`src/rtl/split_demux.sv`:
```
// split_demux: registered 1-to-NUM_OUT demultiplexer.
//
// Each beat on the input valid/ready stream goes to one output channel. The
// channel is picked by the per-beat select. Selects at or above NUM_OUT go to
// the last channel. Every channel has a one-entry output register with its own
// valid/ready handshake, so a stalled channel only blocks beats addressed to it.
//
// Handshake rule (input and every output channel): a beat moves on a posedge
// where valid && ready. valid never depends on ready. in_ready_w is
// combinational from in_sel_w and out_ready_w and never looks at in_valid_w.
// Once raised, out_valid_w[i] and out_data_w[i] hold until the consumer takes
// the beat.
//
// Ports:
//   clk_w        clock, all state on posedge
//   rst_w        asynchronous active-high reset
//   in_valid_w   input beat present
//   in_ready_w   input beat accepted when high together with in_valid_w
//   in_data_w    input payload (WIDTH)
//   in_sel_w     destination channel (SEL_W)
//   out_valid_w  per-channel output valid, bit i = channel i
//   out_ready_w  per-channel consumer ready
//   out_data_w   channel i payload at [i*WIDTH +: WIDTH]
//   beat_cnt_w   accepted-beat counter, wraps modulo 2**CNT_W
//
// Debug: each channel's EMPTY/FULL state is in g_ch[i].state_q.
module split_demux #(
  parameter int WIDTH   = 8,
  parameter int NUM_OUT = 4,
  parameter int SEL_W   = 2,
  parameter int CNT_W   = 16
) (
  input  logic                       clk_w,
  input  logic                       rst_w,
  input  logic                       in_valid_w,
  output logic                       in_ready_w,
  input  logic [WIDTH-1:0]           in_data_w,
  input  logic [SEL_W-1:0]           in_sel_w,
  output logic [NUM_OUT-1:0]         out_valid_w,
  input  logic [NUM_OUT-1:0]         out_ready_w,
  output logic [NUM_OUT*WIDTH-1:0]   out_data_w,
  output logic [CNT_W-1:0]           beat_cnt_w
);

  typedef enum logic {EMPTY = 1'b0, FULL = 1'b1} ch_state_t;

  localparam logic [SEL_W-1:0] LAST_SEL = SEL_W'(NUM_OUT - 1);

  logic [SEL_W-1:0]   dst;
  logic [NUM_OUT-1:0] dst_hot;
  logic [NUM_OUT-1:0] ch_open;
  logic               accept;

  // Out-of-range selects fall through to the last channel.
  assign dst = (in_sel_w > LAST_SEL) ? LAST_SEL : in_sel_w;

  // A channel can take a beat when it is empty, or when it drains this cycle.
  assign in_ready_w = |(dst_hot & ch_open);
  assign accept     = in_valid_w & in_ready_w;

  for (genvar i = 0; i < NUM_OUT; i++) begin : g_ch
    ch_state_t        state_q;
    ch_state_t        state_d;
    logic [WIDTH-1:0] data_q;
    logic             load;

    assign dst_hot[i] = (dst == SEL_W'(i));
    assign ch_open[i] = (state_q == EMPTY) | out_ready_w[i];
    assign load       = accept & dst_hot[i];

    always_ff @(posedge clk_w or posedge rst_w) begin
      if (rst_w) begin
        state_q <= EMPTY;
      end else begin
        state_q <= state_d;
      end
    end

    // If a drain and an accept happen in the same cycle, the channel stays FULL.
    // The new beat replaces the old one, so throughput is one beat per clock.
    always_comb begin
      state_d = state_q;
      case (state_q)
        EMPTY:   if (load) state_d = FULL;
        FULL:    if (out_ready_w[i] && !load) state_d = EMPTY;
        default: state_d = EMPTY;
      endcase
    end

    // The payload is kept after draining; only out_valid_w qualifies it.
    always_ff @(posedge clk_w or posedge rst_w) begin
      if (rst_w) begin
        data_q <= '0;
      end else if (load) begin
        data_q <= in_data_w;
      end
    end

    assign out_valid_w[i]                = (state_q == FULL);
    assign out_data_w[i*WIDTH +: WIDTH]  = data_q;
  end

  always_ff @(posedge clk_w or posedge rst_w) begin
    if (rst_w) begin
      beat_cnt_w <= '0;
    end else if (accept) begin
      beat_cnt_w <= beat_cnt_w + 1'b1;
    end
  end

endmodule
```
`config.mk`:
```
export PLATFORM = ihp-sg13g2
export DESIGN_NAME = split_demux
export DESIGN_NICKNAME = d
export VERILOG_FILES = /design/src/rtl/split_demux.sv
export SDC_FILE = /design/constraint.sdc
export NUM_CORES = 1
export LEC_CHECK = 0
export BUFFER_PORTS_ARGS = -buffer_cell sg13g2_buf_2
export CAP_MARGIN = 20
export CORE_MARGIN = 20
export CORE_UTILIZATION = 30
export DETAILED_ROUTE_END_ITERATION = 10
export PLACE_DENSITY = 0.49
export SLEW_MARGIN = 20
export SYNTH_ARGS = -nofsm -noshare
export SYNTH_HDL_FRONTEND = slang
export SYNTH_SLANG_ARGS = --single-unit
```
`constraint.sdc`:
```
create_clock -name clk_w -period 2.5 [get_ports clk_w]
set_clock_uncertainty 0.05 [all_clocks]
set_input_delay 0 -clock clk_w [delete_from_list [all_inputs] [get_ports clk_w]]
set_output_delay 0 -clock clk_w [all_outputs]
set_load 0.02 [all_outputs]
```
`ihp-sg13g2_excerpts/config.mk`:
```
# Excerpt of ihp-sg13g2/config.mk
# A value set with ?= is a default, which the design's own settings replace.
export DONT_USE_CELLS += \
sg13g2_lgcp_1 \
sg13g2_sighold \
sg13g2_slgcp_1 \
sg13g2_dfrbp_2
export IO_PLACER_V ?= Metal2
export IO_PLACER_H ?= Metal3
export MIN_ROUTING_LAYER    ?= Metal2
export MAX_ROUTING_LAYER    ?= Metal5
```
`ihp-sg13g2_excerpts/tech.lef`:
```
# Excerpt of ihp-sg13g2/lef/sg13g2_tech.lef
LAYER Metal1
  TYPE ROUTING ;
  DIRECTION HORIZONTAL ;
  PITCH 0.42 ;
  WIDTH 0.16 ;
END Metal1
LAYER Metal2
  TYPE ROUTING ;
  DIRECTION VERTICAL ;
  PITCH 0.48 ;
  WIDTH 0.20 ;
END Metal2
LAYER Metal3
  TYPE ROUTING ;
  DIRECTION HORIZONTAL ;
  PITCH 0.42 ;
  WIDTH 0.20 ;
END Metal3
LAYER Metal4
  TYPE ROUTING ;
  DIRECTION VERTICAL ;
  PITCH 0.48 ;
  WIDTH 0.20 ;
END Metal4
LAYER Metal5
  TYPE ROUTING ;
  DIRECTION HORIZONTAL ;
  PITCH 0.42 ;
  WIDTH 0.20 ;
END Metal5
# Excerpt of ihp-sg13g2/lef/sg13g2_stdcell.lef
SITE CoreSite
  CLASS CORE ;
  SIZE 0.48 BY 3.78 ;
END CoreSite
```
`ihp-sg13g2_excerpts/setRC.tcl`:
```
# Excerpt of ihp-sg13g2/setRC.tcl
# kohm/um and pF/um, for estimates until the routed wires are extracted.
set_layer_rc -layer Metal2 -resistance 2.53519E-03 -capacitance 1.69121E-04
set_layer_rc -layer Metal3 -resistance 1.54329E-03 -capacitance 1.82832E-04
set_layer_rc -layer Metal4 -resistance 6.31424E-04 -capacitance 1.66454E-04
set_layer_rc -layer Metal5 -resistance 6.84051E-04 -capacitance 8.57431E-05
set_wire_rc -signal -resistance 2.07259E-03 -capacitance 1.73072E-04
set_wire_rc -clock -resistance 2.48603E-03 -capacitance 1.44812E-04
```
`ihp-sg13g2_excerpts/cells.lib`:
```
/* Parts of the Liberty data used for synthesis and timing (excerpt, values as in the source).
   Cells: for some kinds of gate, the type with the most total area after synthesis. It also covers
   part of the worst setup path after synthesis. Some of that path's arcs have their delay table,
   with only the index points near the path's slews and loads. Where several tables fit an arc's
   edges, the slowest sets its delay; tables that set no delay on this path are left out. The other
   tables are samples, cut to their first index points. Other cells, attributes and tables are
   omitted. */
/* ihp-sg13g2/lib/sg13g2_stdcell_typ_1p20V_25C.lib */
library (sg13g2_stdcell_typ_1p20V_25C) {
  delay_model : table_lookup;
  capacitive_load_unit (1,pf);
  leakage_power_unit : "1pW";
  time_unit : "1ns";
  voltage_unit : "1V";
  nom_temperature : 25;
  nom_voltage : 1.2;
  operating_conditions (sg13g2_stdcell_typ_1p20V_25C) {
    process : 1;
    temperature : 25;
    voltage : 1.2;
  }
  power_lut_template (POWER_7x7ds1) {
    variable_1 : input_transition_time;
    variable_2 : total_output_net_capacitance;
  }
  lu_table_template (TIMING_DELAY_7x7ds1) {
    variable_1 : input_net_transition;
    variable_2 : total_output_net_capacitance;
  }
  power_lut_template (passive_POWER_7x1ds1) {
    variable_1 : input_transition_time;
  }
  cell (sg13g2_and4_1) {
    area : 14.5152;
    cell_leakage_power : 151.909;
    pin (X) {
      direction : "output";
      function : "(A*B*C*D)";
      timing () {
        related_pin : "C";
        timing_sense : positive_unate;
        timing_type : combinational;
        cell_rise (TIMING_DELAY_7x7ds1) {
          index_1 ("0.0186, 0.0966, 0.174, 0.3294");
          index_2 ("0.001, 0.0234, 0.039");
          values ( \
            "0.135677, 0.218892, 0.264012", \
            "0.163985, 0.247489, 0.292928", \
            "0.185561, 0.270213, 0.315775", \
            "0.219531, 0.307341, 0.353256" \
          );
        }
      }
    }
    pin (A) {
      direction : "input";
      capacitance : 0.00236977;
    }
    pin (B) {
      direction : "input";
      capacitance : 0.00249579;
    }
    pin (C) {
      direction : "input";
      capacitance : 0.00249119;
    }
    pin (D) {
      direction : "input";
      capacitance : 0.00249915;
    }
  }
  cell (sg13g2_dfrbpq_1) {
    area : 48.9888;
    cell_leakage_power : 510.516;
    pin (Q) {
      direction : "output";
      function : "IQ";
      timing () {
        related_pin : "CLK";
        timing_sense : non_unate;
        timing_type : rising_edge;
        cell_rise (TIMING_DELAY_7x7ds1) {
          index_1 ("0.0186, 0.0966");
          index_2 ("0.001, 0.0234, 0.039");
          values ( \
            "0.156312, 0.221556, 0.264872", \
            "0.193883, 0.259702, 0.303134" \
          );
        }
      }
    }
    pin (CLK) {
      direction : "input";
      capacitance : 0.00276968;
      internal_power () {
        rise_power (passive_POWER_7x1ds1) {
          index_1 ("0.0186, 0.0966, 0.174");
          values ( \
            "0.0110468, 0.0106605, 0.0106869" \
          );
        }
      }
    }
    pin (D) {
      direction : "input";
      capacitance : 0.00141962;
    }
    pin (RESET_B) {
      direction : "input";
      capacitance : 0.00508666;
    }
    ff (IQ,IQN) {
      clear : "RESET_B'";
      clocked_on : "CLK";
      next_state : "D";
    }
  }
  cell (sg13g2_mux2_1) {
    area : 18.144;
    cell_leakage_power : 246.339;
    pin (X) {
      direction : "output";
      function : "(!S*A0)+(S*A1)";
      internal_power () {
        related_pin : "S";
        rise_power (POWER_7x7ds1) {
          index_1 ("0.0186, 0.0966");
          index_2 ("0.001, 0.0234");
          values ( \
            "0.00907677, 0.00945737", \
            "0.00898543, 0.00934673" \
          );
        }
      }
    }
    pin (A0) {
      direction : "input";
      capacitance : 0.00278055;
    }
    pin (A1) {
      direction : "input";
      capacitance : 0.00288461;
    }
    pin (S) {
      direction : "input";
      capacitance : 0.00505031;
    }
  }
  cell (sg13g2_nand4_1) {
    area : 10.8864;
    cell_leakage_power : 91.5718;
    pin (Y) {
      direction : "output";
      function : "!(A*B*C*D)";
      timing () {
        related_pin : "D";
        timing_sense : negative_unate;
        timing_type : combinational;
        cell_fall (TIMING_DELAY_7x7ds1) {
          index_1 ("0.0186, 0.0966");
          index_2 ("0.001, 0.0234");
          values ( \
            "0.0829563, 0.26089", \
            "0.108794, 0.289985" \
          );
        }
      }
    }
    pin (A) {
      direction : "input";
      capacitance : 0.00287103;
    }
    pin (B) {
      direction : "input";
      capacitance : 0.00301034;
    }
    pin (C) {
      direction : "input";
      capacitance : 0.00302907;
    }
    pin (D) {
      direction : "input";
      capacitance : 0.00299934;
    }
  }
  cell (sg13g2_xnor2_1) {
    area : 14.5152;
    cell_leakage_power : 194.767;
    pin (Y) {
      direction : "output";
      function : "!(A^B)";
      timing () {
        related_pin : "B";
        timing_sense : positive_unate;
        timing_type : combinational;
        when : "A";
        cell_fall (TIMING_DELAY_7x7ds1) {
          index_1 ("0.0966, 0.174, 0.3294");
          index_2 ("0.001, 0.0234");
          values ( \
            "0.103958, 0.197621", \
            "0.124748, 0.219568", \
            "0.154555, 0.252014" \
          );
        }
      }
    }
    pin (A) {
      direction : "input";
      capacitance : 0.00562179;
    }
    pin (B) {
      direction : "input";
      capacitance : 0.00508831;
    }
  }
}
```
# ---- The excerpt's cells in the synthesized netlist
# cell_type count total_area_um2
set synth_cell_usage {}
lappend synth_cell_usage {dfrbpq_1 52 2547.4}
lappend synth_cell_usage {mux2_1 32 580.6}
lappend synth_cell_usage {xnor2_1 16 232.2}
lappend synth_cell_usage {nand4_1 8 87.1}
lappend synth_cell_usage {and4_1 4 58.1}
lappend synth_cell_usage {{other types (16)} 42 430.0}
lappend synth_cell_usage {total 154 3935.4}

# ---- Worst setup path after synthesis, arc by arc
# No wires, ideal clock.
dict set report synth_path_start {
  path_type {reg-to-reg}
  launch_clk_at_ns 0.0000
}
# cell_type pins edge_in_out input_slew_ns fanout output_load_pF arc_delay_ns t_out_ns
set synth_arcs {}
lappend synth_arcs {dfrbpq_1 {CLK -> Q} {rise -> rise} 0.0000 4 0.0307 0.2328 0.2328}
lappend synth_arcs {and4_1 {C -> X} {rise -> rise} 0.1325 2 0.0057 0.1915 0.4243}
lappend synth_arcs {and4_1 {C -> X} {rise -> rise} 0.0510 3 0.0093 0.1784 0.6026}
lappend synth_arcs {nand4_1 {D -> Y} {rise -> fall} 0.0632 1 0.0051 0.1304 0.7330}
lappend synth_arcs {xnor2_1 {B -> Y} {fall -> fall} 0.1093 1 0.0014 0.1092 0.8422}
dict set report synth_capture {
  t_arrival_ns 0.8422
  t_required_ns 2.3257
  path_slack_ns 1.4835
}

==> results.ini <==
[worst_setup_path]
worstPathArrival_ps=1370
cp_num_buf_inv=4
crit_family=buffers and inverters
critical-path-max-stage-delay_ps=370
r2r_setup_slack_ps=1250
required_ps=2560
worst-setup-path-type=in -> reg
path_cells=dlygate4sd3_1 > buf_2 > mux4_1 > buf_1 > buf_1 > nand4_1 > xnor2_1
worst-path-max-fanout=8
crit_path_top_delay_cell=dlygate4sd3_1
crit_top_cell=buf_1
worstSetupEndpointType=flop
crit_path_start_kind=primary input

[synthesis]
yosysWarnings=1
synth_seq_cells=52
ys_seq_area_frac=0.647
synthesis.nets=171
synth.avg_cell_area_um2=25.6
netlist_area_um2=3940
synth_cells=154
yosysUniqueCellTypes=21

[clocking]
clockBufferDepth=2
ctsResizeCount=0
postCtsSetupRepairBufs=0
numCtsBuffers=9
clk_pin_slew_ps=50
clk_latency_ps=230
ctsHoldBuffers=16
cts_tree=built
cts_max_level=3
cts_sinks=52
cts_root_buffer=buf_4

[route]
vias=1450
wl_metal4_um=18
wl_per_cell_um=30.2
drtIter0Drc=37
antenna_left=0
drt-metal2-wl_mm=3.65
top_layer_used=Metal4
drc=0
vias_per_cell=5.71
wirelength_mm=7.66
wl_metal3_mm=4.00
dr.pass1.iters=4

[grt]
grt_max_degree=9
grt_pass1_wl_mm=11.4
grt_use_total=0.0444
grt-ovfl-total=0
first_global_vias=1635
grt_antenna_before_repair=0

[timing]
maxSlewViolCount=0
drv_fanout=0
setup_viol=0
fmax_mhz=768
layout_setup_ws_ps=1200
fin_tns_setup_ps=0
hold_viol=0
timing.hold.ws_ps=49.2
grt_setup_unrepaired=no
min_period_ps=1300
max_slew_margin=0.871
period_share=0.521
tightest_slew_ps=324

[final_layout]
antenna_cells=0
synthToLayoutAreaGrowth_pct=25.7
layout-drive-gt1-share=0.315
postLayoutCoreUtil=0.395
final_nets=269

[placement]
hpwl_mm=5.72
portBuffers=69
gp_congestion=0.540
dp_slack_ps=1280

[min_path]
min_path_type=in -> async

[power_and_ir_drop]
vdd_drop_max_v=0.00347
total_power_mw=2.09
power_leakage_nw=503
powerDensity_nw_per_um2=423

[die]
tapCellCount=0
die_area_um2=23900
start_util=0.314
core_um2=12500
die_x_um=155
ios=70
die_y_um=155
rows=29

[flow_run]
cap_violations=0

[outcome]
status=complete, no violations

Yosys cell counts:
cell type  count  area share
buf_4          1      0.0037
dfrbpq_1      52        0.65
nor2_1         1      0.0018
nand4_1        8       0.022
and2_1         3      0.0069
mux2_1        32        0.15
buf_1          6       0.011
nand2b_2       1      0.0037
inv_1          3      0.0041
and3_1         4       0.013
nor2_2         1      0.0028
nor2b_1        1      0.0023
nand2_1        7       0.013
mux4_1         1      0.0097
o21ai_1        2      0.0046
buf_8          2       0.012
and4_1         4       0.015
nand2b_1       3      0.0069
buf_2          1      0.0023
xnor2_1       16       0.059
nand3_1        5       0.012
cells in the final DEF, fill, tap and decap left out, types with 2 or more instances in the layout:
| cell | instances |
|---|---|
| buf_4 | 9 |
| and2_1 | 3 |
| inv_1 | 7 |
| dfrbpq_1 | 52 |
| nand3_1 | 5 |
| buf_2 | 69 |
| buf_1 | 12 |
| xnor2_1 | 16 |
| and4_1 | 4 |
| o21ai_1 | 2 |
| nand2b_1 | 3 |
| dlygate4sd3_1 | 16 |
| nand4_1 | 8 |
| and3_1 | 4 |
| mux2_1 | 32 |
| nand2_1 | 7 |
sequential cells by signal (all words and copies together) (netlist names):
name          count
g_ch.state_q      4
g_ch.data_q      32
beat_cnt_w       16
per-stage QoR:
stage	instance area, µm²	instances
floorplan	3940	154
global placement	4530	225
detailed placement	4530	225
CTS	4950	254
global route	4950	254
finish	4950	254
routing by layer:
metal,vias to the layer above,GRT usage
Metal4,0,0
Metal5,-,0
Metal1,773,-
Metal3,8,0.0796
Metal2,669,0.100
area by class of cell:
class                      instances  area, µm²
clock buffer                       9        131
timing repair buffer              97        974
clock inverter                     4       21.8
fill                             769       7580
inverter                           3       16.3
multi-input combinational         89       1260
sequential                        52       2550
final timing paths:
path / from / endpoint / cells past startpoint
min reg2reg: beat_cnt_w[15] / beat_cnt_w[15] / 1
min: rst_w / beat_cnt_w[6] / 2
max: in_sel_w[1] / beat_cnt_w[15] / 7
min in group clk_w: beat_cnt_w[15] / beat_cnt_w[15] / 1
max reg2reg: g_ch[2].state_q / beat_cnt_w[15] / 6
max in group asynchronous: rst_w / g_ch[2].data_q[2] / 4
kinds of logic (layout without fill, tap and decap cells):
group                     count (synthesis)  count (layout)  share of synthesized area
DFF                                      52              52                      0.647
and+or+nand+nor                          38              38                     0.0987
muxes                                    33              33                      0.157
xor gates and xnor gates                 16              16                     0.0590
buffers and inverters                    13             113                     0.0332
AOI/OAI and AO/OA                         2               2                    0.00461
report_power, final:
group	internal [mW]	switching, mW
Combinational	0.187	0.198
Sequential	1.32	0.0698
Clock	0.137	0.174
No activity file was read; power rests on OpenSTA's default activity.
